`src/rtl/wb_port_arbiter.sv`:
```
// Writeback port arbiter: shares one register-file write port among ALU (0), load (1) and MUL/DIV (2).
// Optional forwarding taps from the registered write stage are built when WB_FWD_EN is defined.

module wb_starve_cnt #(
  parameter int STARVE_MAX = 4,
  parameter int CW         = $clog2(STARVE_MAX + 1)
) (
  input  logic clk,
  input  logic rst,
  input  logic valid,
  input  logic grant,
  output logic promoted
);
  localparam logic [CW-1:0] MAX = CW'(STARVE_MAX);

  logic [CW-1:0] cnt;

  always_ff @(posedge clk or negedge rst) begin
    if (!rst)                cnt <= '0;
    else if (!valid || grant) cnt <= '0;
    else if (cnt != MAX)     cnt <= cnt + CW'(1);
  end

  assign promoted = (cnt == MAX);
endmodule

module wb_port_arbiter #(
  parameter int XLEN       = 32,
  parameter int STARVE_MAX = 4
) (
  input  logic              clk,
  input  logic              rst,
  input  logic [2:0]        req_valid,
  input  logic [14:0]       req_rd,
  input  logic [3*XLEN-1:0] req_data,
  output logic [2:0]        req_ready,
  output logic              reg_write,
  output logic [4:0]        write_reg,
  output logic [XLEN-1:0]   write_data,
`ifdef WB_FWD_EN
  input  logic [4:0]        fwd_rs1,
  input  logic [4:0]        fwd_rs2,
  output logic              fwd1_hit,
  output logic              fwd2_hit,
  output logic [XLEN-1:0]   fwd1_data,
  output logic [XLEN-1:0]   fwd2_data,
`endif
  output logic              wb_conflict
);
  localparam int NUM_REQ = 3;

  logic [NUM_REQ-1:0][4:0]      rd_a;
  logic [NUM_REQ-1:0][XLEN-1:0] data_a;
  logic [NUM_REQ-1:0]           promoted;
  logic [NUM_REQ-1:0]           grant;
  logic [4:0]                   sel_rd;
  logic [XLEN-1:0]              sel_data;

  assign rd_a   = req_rd;
  assign data_a = req_data;

  for (genvar i = 0; i < NUM_REQ; i++) begin : g_req
    wb_starve_cnt #(.STARVE_MAX(STARVE_MAX)) u_cnt (
      .clk      (clk),
      .rst      (rst),
      .valid    (req_valid[i]),
      .grant    (req_ready[i]),
      .promoted (promoted[i])
    );
  end

  // Starved requesters win first (lowest index), then load > mul/div > alu.
  always_comb begin
    grant = '0;
    if (|(promoted & req_valid)) begin
      for (int i = 0; i < NUM_REQ; i++)
        if (promoted[i] && req_valid[i] && grant == '0) grant[i] = 1'b1;
    end else if (req_valid[1]) grant = 3'b010;
    else if (req_valid[2])     grant = 3'b100;
    else if (req_valid[0])     grant = 3'b001;
  end

  // No grants while reset is held so nothing is consumed that will not be written.
  assign req_ready = rst ? grant : '0;

  always_comb begin
    sel_rd   = '0;
    sel_data = '0;
    for (int i = 0; i < NUM_REQ; i++)
      if (req_ready[i]) begin
        sel_rd   = rd_a[i];
        sel_data = data_a[i];
      end
  end

  always_ff @(posedge clk or negedge rst) begin
    if (!rst) begin
      reg_write  <= 1'b0;
      write_reg  <= '0;
      write_data <= '0;
    end else begin
      reg_write <= 1'b0;
      if (|req_ready) begin
        // x0 destinations still consume the slot but never write.
        reg_write  <= (sel_rd != 5'd0);
        write_reg  <= sel_rd;
        write_data <= sel_data;
      end
    end
  end

  assign wb_conflict = (req_valid[0] & req_valid[1]) | (req_valid[0] & req_valid[2]) |
                       (req_valid[1] & req_valid[2]);

`ifdef WB_FWD_EN
  assign fwd1_hit  = reg_write && (write_reg == fwd_rs1) && (fwd_rs1 != 5'd0);
  assign fwd2_hit  = reg_write && (write_reg == fwd_rs2) && (fwd_rs2 != 5'd0);
  assign fwd1_data = fwd1_hit ? write_data : '0;
  assign fwd2_data = fwd2_hit ? write_data : '0;
`endif
endmodule

```
`config.mk`:
```
export PLATFORM = asap7
export DESIGN_NAME = wb_port_arbiter
export DESIGN_NICKNAME = d
export VERILOG_FILES = /design/src/rtl/wb_port_arbiter.sv
export SDC_FILE = /design/constraint.sdc
export NUM_CORES = 1
export LEC_CHECK = 0
export BUFFER_PORTS_ARGS = -buffer_cell BUFx2_ASAP7_75t_R
export CORE_UTILIZATION = 50
export CORNER = BC
export DETAILED_ROUTE_END_ITERATION = 7
export GPL_ROUTABILITY_DRIVEN = 0
export HOLD_SLACK_MARGIN = 2.0
export PLACE_DENSITY = 0.87
export SLEW_MARGIN = 20
export SYNTH_ARGS = -nofsm -noshare
export SYNTH_HDL_FRONTEND = slang
export SYNTH_SLANG_ARGS = --single-unit
```
`constraint.sdc`:
```
# times in ps, capacitances in fF
create_clock -name clk -period 480 [get_ports clk]
set_input_delay 24 -clock clk [delete_from_list [all_inputs] [get_ports clk]]
set_output_delay 24 -clock clk [all_outputs]
set_load 1 [all_outputs]
```
`asap7_excerpts/config.mk`:
```
# Some lines of asap7/config.mk
# A value set with ?= is a default, which the design's own settings replace.
export DONT_USE_CELLS          = *x1p*_ASAP7* *xp*_ASAP7*
export DONT_USE_CELLS          += SDF* ICG*
export PLACE_DENSITY ?= 0.60
export MIN_ROUTING_LAYER       ?= M2
export MIN_CLK_ROUTING_LAYER   ?= M4
export MAX_ROUTING_LAYER       ?= M7
```
`asap7_excerpts/tech.lef`:
```
# Some lines of asap7/lef/asap7_tech_1x_201209.lef
LAYER M2
  TYPE ROUTING ;
  DIRECTION HORIZONTAL ;
  WIDTH 0.018 ;
  PITCH 0.045 0.036 ;
END M2
LAYER M3
  TYPE ROUTING ;
  DIRECTION VERTICAL ;
  PITCH 0.036 ;
  WIDTH 0.018 ;
END M3
LAYER M4
  TYPE ROUTING ;
  DIRECTION HORIZONTAL ;
  PITCH 0.048 ;
  WIDTH 0.024 ;
END M4
LAYER M5
  TYPE ROUTING ;
  DIRECTION VERTICAL ;
  PITCH 0.048 ;
  WIDTH 0.024 ;
END M5
LAYER M6
  TYPE ROUTING ;
  DIRECTION HORIZONTAL ;
  PITCH 0.064 ;
  WIDTH 0.032 ;
END M6
LAYER M7
  TYPE ROUTING ;
  DIRECTION VERTICAL ;
  PITCH 0.064 ;
  WIDTH 0.032 ;
  TYPE ROUTING ;
  DIRECTION VERTICAL ;
END M7
# Some lines of asap7/lef/asap7sc7p5t_28_R_1x_220121a.lef
SITE asap7sc7p5t
  CLASS CORE ;
  SIZE 0.054 BY 0.270 ;
END asap7sc7p5t
```
`asap7_excerpts/setRC.tcl`:
```
# Some lines of asap7/setRC.tcl
# kohm/um and fF/um, for estimates until the routed wires are extracted.
set_layer_rc -layer M2 -resistance 4.62311E-02 -capacitance 1.84542E-01
set_layer_rc -layer M3 -resistance 3.63251E-02 -capacitance 1.53955E-01
set_layer_rc -layer M4 -resistance 2.03083E-02 -capacitance 1.89434E-01
set_layer_rc -layer M5 -resistance 1.93005E-02 -capacitance 1.71593E-01
set_layer_rc -layer M6 -resistance 1.18619E-02 -capacitance 1.76146E-01
set_layer_rc -layer M7 -resistance 1.25311E-02 -capacitance 1.47030E-01
set_wire_rc -signal -resistance 3.23151E-02 -capacitance 1.73323E-01
set_wire_rc -clock -resistance 5.13971E-02 -capacitance 1.44549E-01
```
`asap7_excerpts/cells.lib`:
```
/* Parts of the Liberty data used for synthesis and timing (excerpt, values as in the source). It
   holds, for a selection of cell families, the type with the most instances after synthesis of the
   first run. Some cells of the worst setup path after synthesis of the first run are included. Some
   of that path's arcs have their delay table, with only the index points near the path's slews and
   loads. Where several tables fit an arc's edges, the slowest sets its delay; tables that set no
   delay on this path are left out. Units and nominal conditions, the same in each file, are given
   once. Other cells, attributes and tables are omitted. */
/* asap7/lib/NLDM/asap7sc7p5t_AO_RVT_FF_nldm_211120.lib.gz */
library (asap7sc7p5t_AO_RVT_FF_nldm_211120) {
  delay_model : table_lookup;
  capacitive_load_unit (1,ff);
  leakage_power_unit : "1pW";
  time_unit : "1ps";
  voltage_unit : "1V";
  input_threshold_pct_fall : 50;
  input_threshold_pct_rise : 50;
  nom_temperature : 0;
  nom_voltage : 0.77;
  output_threshold_pct_fall : 50;
  output_threshold_pct_rise : 50;
  slew_lower_threshold_pct_fall : 10;
  slew_lower_threshold_pct_rise : 10;
  slew_upper_threshold_pct_fall : 90;
  slew_upper_threshold_pct_rise : 90;
  operating_conditions (PVT_0P77V_0C) {
    process : 1;
    temperature : 0;
    voltage : 0.77;
  }
  lu_table_template (delay_template_7x7_x1) {
    variable_1 : input_net_transition;
    variable_2 : total_output_net_capacitance;
  }
  cell (AO21x1_ASAP7_75t_R) {
    area : 0.08748;
    leakage_power () {
      value : 82.0151;
    }
    pin (Y) {
      direction : output;
      function : "(A1 * A2) + (B)";
    }
    pin (A1) {
      direction : input;
      capacitance : 0.620008;
    }
    pin (A2) {
      direction : input;
      capacitance : 0.634173;
    }
    pin (B) {
      direction : input;
      capacitance : 0.634463;
    }
  }
  cell (AO221x1_ASAP7_75t_R) {
    area : 0.1458;
    pin (Y) {
      direction : output;
      function : "(A1 * A2) + (B1 * B2) + (C)";
      timing () {
        related_pin : "B1";
        timing_sense : positive_unate;
        timing_type : combinational;
        when : "(A1 * !A2 * B2 * !C)";
        cell_rise (delay_template_7x7_x1) {
          index_1 ("5, 10, 20, 40");
          index_2 ("0.72, 1.44, 2.88");
          values ( \
            "16.9394, 19.5447, 24.0049", \
            "18.2913, 20.8882, 25.3343", \
            "21.0983, 23.6875, 28.1323", \
            "25.1362, 27.7753, 32.3348" \
          );
        }
      }
    }
    pin (A1) {
      direction : input;
      capacitance : 0.524398;
    }
    pin (A2) {
      direction : input;
      capacitance : 0.490212;
    }
    pin (B1) {
      direction : input;
      capacitance : 0.570435;
    }
    pin (B2) {
      direction : input;
      capacitance : 0.537586;
    }
    pin (C) {
      direction : input;
      capacitance : 0.534412;
    }
  }
}
/* asap7/lib/NLDM/asap7sc7p5t_INVBUF_RVT_FF_nldm_220122.lib.gz */
library (asap7sc7p5t_INVBUF_RVT_FF_nldm_211120) {
  lu_table_template (delay_template_7x7_x1) {
    variable_1 : input_net_transition;
    variable_2 : total_output_net_capacitance;
  }
  cell (BUFx2_ASAP7_75t_R) {
    area : 0.0729;
    leakage_power () {
      value : 86.9786;
    }
    pin (Y) {
      direction : output;
      function : "A";
    }
    pin (A) {
      direction : input;
      capacitance : 0.577042;
    }
  }
  cell (BUFx3_ASAP7_75t_R) {
    area : 0.08748;
    pin (Y) {
      direction : output;
      function : "A";
      timing () {
        related_pin : "A";
        timing_sense : positive_unate;
        timing_type : combinational;
        cell_rise (delay_template_7x7_x1) {
          index_1 ("10, 20");
          index_2 ("5.76, 11.52, 23.04");
          values ( \
            "17.6644, 22.9715, 33.2555", \
            "20.3944, 25.6585, 35.9459" \
          );
        }
      }
    }
    pin (A) {
      direction : input;
      capacitance : 0.693513;
    }
  }
  cell (INVx1_ASAP7_75t_R) {
    area : 0.04374;
    leakage_power () {
      value : 32.6162;
    }
    pin (Y) {
      direction : output;
      function : "!A";
    }
    pin (A) {
      direction : input;
      capacitance : 0.683716;
    }
  }
}
/* asap7/lib/NLDM/asap7sc7p5t_OA_RVT_FF_nldm_211120.lib.gz */
library (asap7sc7p5t_OA_RVT_FF_nldm_211120) {
  lu_table_template (delay_template_7x7_x1) {
    variable_1 : input_net_transition;
    variable_2 : total_output_net_capacitance;
  }
  cell (OA21x2_ASAP7_75t_R) {
    area : 0.10206;
    leakage_power () {
      value : 118.393;
    }
    pin (Y) {
      direction : output;
      function : "(A1 * B) + (A2 * B)";
    }
    pin (A1) {
      direction : input;
      capacitance : 0.618357;
    }
    pin (A2) {
      direction : input;
      capacitance : 0.64849;
    }
    pin (B) {
      direction : input;
      capacitance : 0.636321;
    }
  }
  cell (OA31x2_ASAP7_75t_R) {
    area : 0.2187;
    pin (Y) {
      direction : output;
      function : "(A1 * B1) + (A2 * B1) + (A3 * B1)";
      timing () {
        related_pin : "A3";
        timing_sense : positive_unate;
        timing_type : combinational;
        cell_rise (delay_template_7x7_x1) {
          index_1 ("5, 10, 20, 40");
          index_2 ("1.44, 2.88");
          values ( \
            "18.4112, 21.1719", \
            "19.6394, 22.3431", \
            "22.4587, 25.1474", \
            "26.8276, 29.5638" \
          );
        }
      }
    }
    pin (A1) {
      direction : input;
      capacitance : 0.976859;
    }
    pin (A2) {
      direction : input;
      capacitance : 0.981166;
    }
    pin (A3) {
      direction : input;
      capacitance : 1.15869;
    }
    pin (B1) {
      direction : input;
      capacitance : 0.556164;
    }
  }
}
/* asap7/lib/NLDM/asap7sc7p5t_SIMPLE_RVT_FF_nldm_211120.lib.gz */
library (asap7sc7p5t_SIMPLE_RVT_FF_nldm_250407) {
  lu_table_template (delay_template_7x7) {
    variable_1 : input_net_transition;
    variable_2 : total_output_net_capacitance;
  }
  cell (NAND2x1_ASAP7_75t_R) {
    area : 0.08748;
    pin (Y) {
      direction : output;
      function : "(!A) + (!B)";
      timing () {
        related_pin : "A";
        timing_sense : negative_unate;
        timing_type : combinational;
        cell_rise (delay_template_7x7) {
          index_1 ("20, 40");
          index_2 ("0.72, 1.44");
          values ( \
            "12.2943, 14.6909", \
            "16.4925, 19.5726" \
          );
        }
      }
    }
    pin (A) {
      direction : input;
      capacitance : 1.07898;
    }
    pin (B) {
      direction : input;
      capacitance : 1.08055;
    }
  }
}
/* asap7/lib/NLDM/asap7sc7p5t_SEQ_RVT_FF_nldm_220123.lib */
library (asap7sc7p5t_SEQ_RVT_FF_nldm_220123) {
  lu_table_template (delay_template_7x7) {
    variable_1 : input_net_transition;
    variable_2 : total_output_net_capacitance;
  }
  cell (DFFASRHQNx1_ASAP7_75t_R) {
    area : 0.37908;
    leakage_power () {
      value : 190.671;
    }
    pin (QN) {
      direction : output;
      function : "IQN";
      timing () {
        related_pin : "CLK";
        timing_sense : non_unate;
        timing_type : rising_edge;
        cell_fall (delay_template_7x7) {
          index_1 ("5, 10, 20");
          index_2 ("1.44, 2.88, 5.76");
          values ( \
            "40.4407, 46.7566, 56.3899", \
            "41.9779, 48.2945, 57.9249", \
            "44.7739, 51.0991, 60.73" \
          );
        }
      }
    }
    pin (CLK) {
      direction : input;
      capacitance : 0.503152;
    }
    pin (D) {
      direction : input;
      capacitance : 0.623429;
    }
    pin (RESETN) {
      direction : input;
      capacitance : 0.802909;
    }
    pin (SETN) {
      direction : input;
      capacitance : 1.16446;
    }
    ff (IQN,IQNN) {
      clear : "!SETN";
      clocked_on : "CLK";
      next_state : "!D";
      preset : "!RESETN";
    }
  }
}
```
# After elaboration in Yosys (flattened, before gate mapping)
# Index checks and enable logic that the tools add are counted.
# Widths: inputs -> output; s select.
# word_totals
ff_bits,47
output_inout_bits,42
# classes
n_addsub,3
n_eq_ne,6
n_mux,23
bitwise_logic,7
reduce_logical,18
# ops
op,n
$mux 32,3
$mux 3,10
$mux 5,3
$add 3x1->3 const B,3
$eq 3x3->1 const B,3
$ne 3x3->1 const B,3
$mux 1,7
$reduce_bool 2->1,3
$reduce_or 3->1,2
$logic_and 1x1->1,5
$reduce_bool 5->1,1
$and 1x1->1,3
$and 3x3->3,1
$logic_not 1->1,3
$logic_or 1x1->1,3
$logic_not 2->1,1
$or 1x1->1,2
$not 1->1,1

# Depth between registers and ports, before layout
# Gate-level depths: netlist of the first run.
# depth
word_depth,18
mapped_depth,8
mapped_depth_nobuf,6

# Hierarchy
# A second synthesis of the first run with hierarchy kept.
# hier_totals
hier_cells,260
hier_area_um2,38.797
# modules_own_cells
module,instances,cells_each,area_per_inst_um2,seq_area_each_um2
wb_port_arbiter,1,215,32.105,14.405
wb_starve_cnt,3,15,2.231,1.137

# Least setup slack after synthesis of the first run
# OpenSTA, ideal clock, no wires.
# synth_path
kind,flip-flop to flip-flop
from,reg g_req[0].u_cnt.cnt[0]
to,reg write_data[25]
setup_ps,14.7
arrival_time_ps,192.0
required_ps,465.3
slack_ps,273.3
stages_incl_launch_ff,8
path_buffers,2
cell_sequence,DFFASRHQNx1 > NAND2x1 > OA31x2 > OA211x2 > BUFx3 > BUFx2 > AO221x1 > OA21x2
# synth_via
elab_chain_cells,14
# synth_lines
item,line,text
from (decl),16,logic [CW-1:0] cnt;
from (signal assigned),21,else if (cnt != MAX) cnt <= cnt + CW'(1);
$eq 3x3->1 (*),24,assign promoted = (cnt == MAX);
$logic_and 1x1->1,77,if (promoted[i] && req_valid[i] && grant == '0) grant[i] = 1'b1;
$mux 1,77,
$mux 1,75,if (|(promoted & req_valid)) begin
$not 1->1,77,
$logic_and 1x1->1,77,
$mux 1,77,
$mux 1,75,
$logic_not 2->1,77,
$logic_and 1x1->1,77,
$mux 1,77,
$mux 3 (*),75,
$mux 3 (*),84,assign req_ready = rst ? grant : '0;
$reduce_or 3->1 / $mux 32 (equally long branches),"103, 90",
to (signal assigned),107,write_data <= sel_data;
to (decl),39,"output logic [XLEN-1:0] write_data,"
# Mark *: on every way between the ends. The rest lies on a longest branch, timed or not. The select of a mux whose other input is x is not followed.
# A chain may end at the register's enable or synchronous reset.

# Final worst setup path of the first run
# layout_path
from,reg g_req[0].u_cnt.cnt[2]
to,out req_ready[0]
# layout_via
elab_chain_cells,6
# layout_lines
item,line,text
$eq 3x3->1 (*),24,
$logic_and 1x1->1,77,
$mux 1,77,
$mux 1,75,
$mux 3 (*),75,
$mux 3 (*),84,
to (decl),36,"output logic [2:0] req_ready,"
# Marked as above.

# Use of the excerpt's cells after synthesis of the first run
# synth_cells_by_type
cell_type,n,area_um2
DFFASRHQNx1,47,17.817
INVx1,47,2.056
AO21x1,39,3.412
OA21x2,19,1.939
AO221x1,18,2.624
BUFx2,16,1.166
BUFx3,2,0.175
NAND2x1,2,0.175
OA31x2,1,0.219
types not in the excerpt (18),55,7.013
all cells,246,36.596

# Worst setup path after synthesis of the first run, arc by arc
# OpenSTA, ideal clock, no wires.
# synth_path_start
kind,flip-flop to flip-flop
launch_clock_arrival_ps,0.0
# synth_arcs
cell_type,pins,edge_in_out,input_transition_ps,fanout,load_cap_fF,cell_delay_ps
DFFASRHQNx1,CLK->QN,rise->fall,0.0,6,5.13,52.8
NAND2x1,A->Y,fall->rise,37.5,1,1.16,17.8
OA31x2,A3->Y,rise->rise,19.2,3,1.51,22.3
OA211x2,B->Y,rise->rise,10.0,3,1.85,21.8
BUFx3,A->Y,rise->rise,11.4,10,6.41,18.7
BUFx2,A->Y,rise->rise,16.0,10,5.70,22.3
AO221x1,B1->Y,rise->rise,19.9,1,0.64,20.8
OA21x2,B->Y,rise->rise,9.3,1,0.62,15.6
# synth_capture
arrival_time_ps,192.0
required_ps,465.3
slack_ps,273.3

==> results of run 1 <==
==> cell usage in the layout (no fill, tap or decap) <==
master       count
AND2x2           1
AND3x1           5
AND3x4           1
AND4x1           5
AO21x1          39
AO221x1         18
AO222x2         17
AO22x1           2
AO32x1           1
BUFx12           1
BUFx2          165
BUFx3            1
BUFx8            1
DFFASRHQNx1     47
INVx1           47
INVx2            2
MAJx2            1
NAND2x1          2
NOR2x1           1
OA211x2          2
OA21x2          19
OA31x2           1
OAI21x1          3
OR3x1            7
OR4x1            1
OR5x1            1
TIEHIx1         47
XOR2x2           3
==> per-stage QoR <==
stage	hold WS (ps)	instances	setup slack, ps	power (mW)	utilization [%]
finish	5.093	503	187.5	0.3468	72.51
global route	3.824	503	181.3	0.3581	72.51
CTS	5.678	503	200.0	0.3477	72.51
detailed placement	42.01	493	180.3	0.2672	71.11
global placement	41.83	493	185.1	0.2660	71.11
floorplan	7.097	292	273.3	0.2184	-
==> worst register-to-register path, stage delays in order (launching register included) <==
cell and delay, ps:
DFFASRHQNx1 59, INVx1 11, AO32x1 18, AND3x1 85, AO22x1 62, AO21x1 15
OR5x1 17
==> power groups by stage <==
stage                     combinational [mW]  sequential (mW)  clock [mW]
after floorplan                       0.0681            0.150           0
after global placement                 0.115            0.151           0
after detailed placement               0.116            0.152           0
after CTS                              0.117            0.148      0.0829
after global routing                   0.123            0.149      0.0866
final                                  0.117            0.148      0.0819
==> worst max path at each step <==
stage | slack [ps] | depth (start not counted) | to | startpoint
CTS | 200 | 4 | req_ready[0] | g_req[0].u_cnt.cnt[2]
detailed placement | 180 | 5 | reg_write | rst
floorplan | 273 | 7 | write_data[25] | g_req[0].u_cnt.cnt[0]
finish | 187 | 4 | req_ready[0] | g_req[0].u_cnt.cnt[2]
global placement | 185 | 6 | reg_write | rst
global route | 181 | 3 | req_ready[0] | g_req[0].u_cnt.cnt[0]
==> synthesized netlist by cell type <==
cell type	n	area, um^2
AO221x1	18	2.624
OA211x2	2	0.2333
INVx1	47	2.056
AO21x1	39	3.412
OA31x2	1	0.2187
OR4x1	1	0.1021
XOR2x2	3	0.4811
AO32x1	1	0.1166
OR5x1	1	0.1166
BUFx2	16	1.166
AO222x2	17	2.974
AND3x1	5	0.4374
OR3x1	7	0.6124
AND4x1	5	0.5103
NAND2x1	2	0.1750
NOR2x1	1	0.08748
DFFASRHQNx1	47	17.82
BUFx3	2	0.1750
AO22x1	2	0.2624
AND2x2	1	0.08748
BUFx6f	1	0.1458
OA21x2	19	1.939
OAI21x1	3	0.3499
MAJx2	1	0.1312
INVx2	2	0.1166
AND3x4	1	0.2041
TIEHIx1	1	0.04374
==> metal layers <==
metal / vias up / GRT usage (%)
M7: - / 0
M6: 0 / 0
M5: 0 / 8.169
M4: 127 / 2.702
M3: 316 / 19.62
M2: 1738 / 21.27
M1: 1235 / -
==> cells by family (layout without fill, tap and decap cells) <==
group / count (synthesis) / in the layout / synth area share, %
adder cells (fa/ha/maj): 1 / 1 / 0.3586
buffers and inverters: 68 / 217 / 10.00
XOR/XNOR: 3 / 3 / 1.315
other: 1 / 47 / 0.1195
flip-flops: 47 / 47 / 48.69
AO/OA/AOI/OAI: 102 / 102 / 33.15
AND/OR/NAND/NOR: 24 / 24 / 6.375
==> final cells by class <==
class                      instances  area (um^2)  share of cell area, %
multi-input combinational        130        15.08                  29.30
clock buffer                       7       0.7727                  1.502
tie                               47        2.056                  3.995
inverter                          49        2.172                  4.222
sequential                        47        17.82                  34.63
tap                               62        1.808                  3.514
timing repair buffer             161        11.75                  22.84
==> flow_summary.yaml, run 1 <==
drt:
  dr.pass1.iters: 4
  wl_m2_um: 289
  m3_length_um: 434
  finalWirelength_um: 968
  drc: 0
  viasPerCell: 6.791
  vias: 3416
  drt_iter0_drc: 164
  m4_length_um: 118
  ant_nets: 0
  avgRoutedWirePerCell_um: 1.924
  top_layer: "M5"
place:
  placed_cell_area_um2: 50.46
  port_buffers: 157
  hpwl_um: 757.6
clocking:
  h-tree-depth: 2
  ctsResizeCount: 0
  cts_buffer_depth: 2
  cts_root_buf: "BUFx2"
  post-cts-setup-buffer-count: 0
  clk_latency_ps: 41
  cts.reportedPaths.clkPinSlew_ps: 28
  cts_tree: "built"
  postCtsHoldBufs: 3
  cts_buffers: 5
  cts_sinks: 47
finish:
  antennaDiodeCount: 0
  nets: 557
  final_layout_size_suffix_gt1_share_pct: 48.75
  syn_to_final_growth_pct: 40.60
  fin_area_um2: 51.45
  n_fill_cell: 414
  largest_reg_flops: 32
power_and_ir_drop:
  p_comb_share_pct: 33.7
  clkPwrFrac_pct: 23.6
  seqPwrFrac_pct: 42.7
  power_switching_mw: 0.1049
  powerDensity_nw_per_um2: 6741
  p_sw_share_pct: 30.26
  ir_drop_mv: 1.712
  leakagePower_nw: 22.22
  intPower_mw: 0.2419
global_routing:
  grt-ovfl-total: 0
  grt_pass1_vias: 3362
  grt_first_pass_wirelength_mm: 1.490
  grt_usage_pct: 10.44
  grt_max_degree: 53
setup_path:
  critPathMaxFanout: 39
  cpLargestDelayFamily: "simple AND/OR/NAND/NOR gates"
  crit_arrival_ps: 269
  timing.rr.start: "g_req[0].u_cnt.cnt[2]"
  slowest_delay_ps: 85
  worstRegToRegCells: 6
  cp-start-kind: "flip-flop"
  cp_cell_sequence: "INVx1 -> AO32x1 -> AND3x1 -> BUFx2"
  required_ps: 456
  r2r-end: "reg_write"
  setup.worst_path.class: "flip-flop to output port"
  crit_slowest_cell: "AND3x1"
  regToRegSetupSlack_ps: 201
  critPathCaptureType: "output port"
  critPathBufInv: 2
floorplanning:
  initial_core_util_pct: 51.57
  rows: 31
  ios: 158
  die_y_um: 10.56
  core_um2: 70.96
  dieArea_um2: 111.4
  die_x_um: 10.56
status:
  outcome: "completed"
timing:
  drv_slew: 0
  fmax_ghz: 3.419
  final.min_clock_period_ps: 292.5
  relSlewSlack_pct: 35.56
  clock_skew_ps: 4.056
  tightest_slew_ps: 206.2
  finalSetupViolations: 0
  rsz0062_at_grt: "false"
  finalCritPeriodShare_pct: 60.94
  fin_setup_tns_ps: 0
  hold_viol_final: 0
yosys:
  synth_warnings: 1
  avgSynthCellArea_um2: 0.1488
  synth_cell_types: 27
  synth_area_um2: 36.60
  syn_inst: 246
  yosysSeqAreaShare_pct: 48.69
  ys_seq_elements: 47
run:
  drv_cap: 0
worst_hold_path:
  hold_class: "input port to asynchronous set/reset pin"
Power figures use the tool's default switching activity.
==> run 2, diff against run 1 <==
--- a/config.mk
+++ b/config.mk
@@ -6,12 +6,12 @@
 export NUM_CORES = 1
 export LEC_CHECK = 0
 export BUFFER_PORTS_ARGS = -buffer_cell BUFx2_ASAP7_75t_R
-export CORE_UTILIZATION = 50
+export CORE_UTILIZATION = 46
 export CORNER = BC
 export DETAILED_ROUTE_END_ITERATION = 7
 export GPL_ROUTABILITY_DRIVEN = 0
 export HOLD_SLACK_MARGIN = 2.0
-export PLACE_DENSITY = 0.87
+export PLACE_DENSITY = 0.81
 export SLEW_MARGIN = 20
 export SYNTH_ARGS = -nofsm -noshare
 export SYNTH_HDL_FRONTEND = slang
==> constraint.sdc (replaced) <==
# times in ps, capacitances in fF
create_clock -name clk -period 300 [get_ports clk]
set_input_delay 15 -clock clk [delete_from_list [all_inputs] [get_ports clk]]
set_output_delay 15 -clock clk [all_outputs]
set_load 1 [all_outputs]
==> flow_summary.yaml, run 2 (same netlist as run 1, synthesis figures left out) <==
setup_path:
  setup.worst_path.class: "flip-flop to flip-flop"
  required_ps: 328
  critPathMaxFanout: 25
  critPathBufInv: 2
  crit_slowest_cell: "DFFASRHQNx1"
  cp-start-kind: "flip-flop"
  crit_arrival_ps: 284
  cp_cell_sequence: "NAND2x1 -> OA31x2 -> OA211x2 -> BUFx3 -> AO221x1 -> BUFx2 -> OA21x2"
  critPathCaptureType: "flip-flop"
  slowest_delay_ps: 62
  cpLargestDelayFamily: "compound AO/OA/AOI/OAI gates"
timing:
  drv_slew: 0
  hold_viol_final: 0
  relSlewSlack_pct: 62.19
  finalSetupViolations: 0
  tightest_slew_ps: 121.0
  rsz0062_at_grt: "false"
  fmax_ghz: 3.904
  clock_skew_ps: 3.502
  setup_ws_ps: 43.88
  finalCritPeriodShare_pct: 85.37
  fin_setup_tns_ps: 0
  final.min_clock_period_ps: 256.1
floorplanning:
  initial_core_util_pct: 47.83
  rows: 32
  core_um2: 76.52
  ios: 158
  die_x_um: 10.92
  die_y_um: 10.92
  dieArea_um2: 119.2
clocking:
  h-tree-depth: 2
  cts_buffers: 5
  cts_buffer_depth: 2
  cts_tree: "built"
  cts_root_buf: "BUFx2"
  ctsResizeCount: 0
  clk_latency_ps: 40
  post-cts-setup-buffer-count: 0
  cts.reportedPaths.clkPinSlew_ps: 31
  cts_sinks: 47
drt:
  viasPerCell: 6.443
  finalWirelength_mm: 1.075
  ant_nets: 0
  drc: 0
  dr.pass1.iters: 4
  vias: 3808
  drt_iter0_drc: 195
  avgRoutedWirePerCell_um: 1.819
finish:
  nets: 643
  syn_to_final_growth_pct: 57.53
  final_cell_mix: "BUFx2, INVx1, DFFASRHQNx1, TIEHIx1, AO21x1"
  utilization_pct: 75.34
  antennaDiodeCount: 0
  final_layout_size_suffix_gt1_share_pct: 57.12
  largest_reg_flops: 32
  layout_commonest_cell: "BUFx2"
  fin_area_um2: 57.65
global_routing:
  grt_first_pass_wirelength_mm: 1.696
  grt_usage_pct: 10.94
  grt-ovfl-total: 0
  grt_pass1_vias: 3585
  grt_max_degree: 45
power_and_ir_drop:
  total_power_mw: 0.5573
  powerDensity_nw_per_um2: 9666
  ir_drop_mv: 2.689
  leakagePower_nw: 26.18
run:
  drv_cap: 0
place:
  placed_cell_area_um2: 51.02
  hpwl_um: 787.9
  port_buffers: 157
  dp_slack_ps: 65.92
status:
  outcome: "completed"
worst_hold_path:
  hold_class: "input port to flip-flop"
==> run 2: report_power, final <==
| group | total (mW) | internal, mW | switching (mW) |
|---|---|---|---|
| logic | 0.218 | 0.127 | 0.0907 |
| registers | 0.237 | 0.222 | 0.0147 |
| clock network | 0.103 | 0.0289 | 0.0736 |
==> run 2: per-layer routing <==
layer	global-route usage (%)	wire (um)
M4	4.848	186
M5	5.590	85
M6	0	0
M2	23.32	313
M3	20.43	490
M7	0	0
==> run 2: area by class of cell <==
type | count | area [um^2]
clock buffer | 6 | 0.4374
inverter | 49 | 2.172
timing repair buffer | 247 | 18.15
multi-input combinational | 130 | 15.08
clock inverter | 1 | 0.07290
tap | 64 | 1.866
tie | 47 | 2.056
fill | 359 | 18.87
sequential | 47 | 17.82
==> run 2: worst paths after layout <==
check / from / depth (start not counted) / slack, ps / endpoint
max in group asynchronous: rst / 4 / 248 / write_data[14]
setup reg to reg: g_req[0].u_cnt.cnt[0] / 7 / 44 / write_data[11]
hold / removal: req_rd[7] / 3 / 4 / write_reg[2]
setup / recovery: g_req[0].u_cnt.cnt[0] / 7 / 44 / write_data[11]
hold reg to reg: write_reg[1] / 2 / 49 / write_reg[1]
min in group asynchronous: rst / 4 / 8 / g_req[1].u_cnt.cnt[2]
==> run 2: repair_timing <==
action	CTS	global route
setup endpoints to repair	0	0
hold buffers	75	9
endpoints found under the hold margin	51	5
==> run 2: worst min-delay path: stages <==
cell and delay, ps:
BUFx2 10, AO222x2 20, AO21x1 13
==> run 2: metrics by stage <==
| step | hold WS (ps) | cells |
|---|---|---|
| 2_1_floorplan | -1.904 | 292 |
| 6_report | 3.780 | 591 |
| 3_5_place_dp | 20.27 | 500 |
| 3_3_place_gp | 20.55 | 500 |
| 5_1_grt | 2.737 | 591 |
| 4_1_cts | 2.019 | 582 |
==> run 3, diff against run 2 <==
--- a/config.mk
+++ b/config.mk
@@ -11,6 +11,7 @@
 export DETAILED_ROUTE_END_ITERATION = 7
 export GPL_ROUTABILITY_DRIVEN = 0
 export HOLD_SLACK_MARGIN = 2.0
+export MAX_ROUTING_LAYER = M5
 export PLACE_DENSITY = 0.81
 export SLEW_MARGIN = 20
 export SYNTH_ARGS = -nofsm -noshare
==> flow_summary.yaml, run 3 (same netlist as run 1, synthesis figures left out) <==
clocking:
  cts_buffers: 5
  cts.reportedPaths.clkPinSlew_ps: 28
  clk_latency_ps: 41
  cts_buffer_depth: 2
  h-tree-depth: 2
  cts_tree: "built"
  cts_sinks: 47
  cts_root_buf: "BUFx2"
setup_path:
  critPathMaxFanout: 25
  crit_arrival_ps: 286
  critPathCaptureType: "flip-flop"
  cp_cell_sequence: "NAND2x1 -> OA31x2 -> OA211x2 -> BUFx3 -> AO221x1 -> BUFx2 -> OA21x2"
  crit_slowest_cell: "DFFASRHQNx1"
  cp-start-kind: "flip-flop"
  required_ps: 329
  slowest_delay_ps: 62
  setup.worst_path.class: "flip-flop to flip-flop"
global_routing:
  grt-ovfl-total: 0
  grt_first_pass_wirelength_mm: 1.736
  grt_max_degree: 45
  grt_usage_pct: 14.57
  grt_pass1_vias: 3594
worst_hold_path:
  hold_class: "input port to flip-flop"
drt:
  ant_nets: 0
  drc: 0
  dr.pass1.iters: 4
  wl_m2_um: 343
  vias: 3779
  top_layer: "M5"
  m3_length_um: 492
  m4_length_um: 173
  viasPerCell: 6.427
  finalWirelength_mm: 1.104
  drt_iter0_drc: 152
  avgRoutedWirePerCell_um: 1.878
timing:
  finalSetupViolations: 0
  clock_skew_ps: 4.132
  tightest_slew_ps: 119.2
  fmax_ghz: 3.901
  drv_slew: 0
  fin_setup_tns_ps: 0
  final.min_clock_period_ps: 256.4
  finalCritPeriodShare_pct: 85.45
  relSlewSlack_pct: 62.74
  rsz0062_at_grt: "false"
  hold_viol_final: 0
finish:
  antennaDiodeCount: 0
  final_layout_size_suffix_gt1_share_pct: 56.87
  syn_to_final_growth_pct: 56.93
  nets: 640
  layout_commonest_cell: "BUFx2"
  utilization_pct: 75.06
  final_cell_mix: "BUFx2, INVx1, DFFASRHQNx1, TIEHIx1, AO21x1"
  largest_reg_flops: 32
  n_fill_cell: 366
floorplanning:
  die_x_um: 10.92
  ios: 158
  dieArea_um2: 119.2
  initial_core_util_pct: 47.83
  die_y_um: 10.92
  core_um2: 76.52
  rows: 32
power_and_ir_drop:
  ir_drop_mv: 2.718
  p_comb_share_pct: 39.0
  powerDensity_nw_per_um2: 9723
  clkPwrFrac_pct: 18.7
  seqPwrFrac_pct: 42.3
  power_switching_mw: 0.1805
  total_power_mw: 0.5584
  p_sw_share_pct: 32.33
  leakagePower_nw: 26.06
  intPower_mw: 0.3779
place:
  hpwl_um: 780.4
  port_buffers: 157
status:
  outcome: "completed"
run:
  drv_cap: 0
==> run 3: changes by cell type in the layout (fill, tap and decap cells not counted), sizes merged <==
cell	delta
BUF	-3
==> run 3: worst max-delay path: cells and delay by family, from the launching register on <==
| kind | cells | cell delay [ps] |
|---|---|---|
| AOI/OAI and AO/OA | 4 | 108 |
| buffers and inverters | 2 | 46 |
| DFF | 1 | 62 |
| and+or+nand+nor | 1 | 19 |
==> run 3: final timing paths <==
| check | from | endpoint | slack, ps | cells after the start |
|---|---|---|---|---|
| min in group asynchronous | rst | g_req[1].u_cnt.cnt[2] | 7 | 4 |
| min | req_rd[9] | write_reg[4] | 4 | 3 |
| max | g_req[0].u_cnt.cnt[0] | write_data[10] | 44 | 7 |
| min reg2reg | write_reg[4] | write_reg[4] | 48 | 2 |
| max in group asynchronous | rst | write_data[18] | 246 | 4 |
| max reg2reg | g_req[0].u_cnt.cnt[0] | write_data[10] | 44 | 7 |
==> run 3: final cells by class <==
| cell class | count | area [um^2] | share of cell area, % |
|---|---|---|---|
| repair buffers | 244 | 17.93 | 31.23 |
| multi-input cells | 130 | 15.08 | 26.25 |
| tie cells | 47 | 2.056 | 3.580 |
| inverters | 49 | 2.172 | 3.783 |
| flip-flops and latches | 47 | 17.82 | 31.02 |
| clock inverters | 1 | 0.07290 | 0.1269 |
| clock buffers | 6 | 0.4374 | 0.7616 |
| well taps | 64 | 1.866 | 3.250 |
==> run 3: metrics by stage <==
stage	worst slack [ps]	area, um^2	std cells	hold WS [ps]
floorplan	93.29	38.61	292	-1.904
global placement	71.07	51.02	500	20.56
detailed placement	65.67	51.02	500	20.44
CTS	50.50	57.28	586	3.104
global route	41.37	57.43	588	2.117
finish	43.64	57.43	588	3.839
==> run 3: timing repair <==
item,CTS,global route
setup buffers,0,0
hold buffers,79,2
hold endpoints to repair,51,1
gates resized for setup,0,0
==> run 3: power groups by stage <==
| stage | Clock [mW] | Combinational (mW) | Sequential, mW |
|---|---|---|---|
| after global routing | 0.110 | 0.228 | 0.238 |
| after detailed placement | 0 | 0.187 | 0.242 |
| after CTS | 0.104 | 0.215 | 0.236 |
| after floorplan | 0 | 0.109 | 0.240 |
| after global placement | 0 | 0.185 | 0.241 |
| final | 0.104 | 0.218 | 0.236 |
==> run 3: routing by layer <==
metal  vias up  GRT usage [%]
M7           -              -
M6           0              -
M5           0          5.833
M4          94          3.811
M3         345          21.43
M2        1939          24.10
M1        1401              -
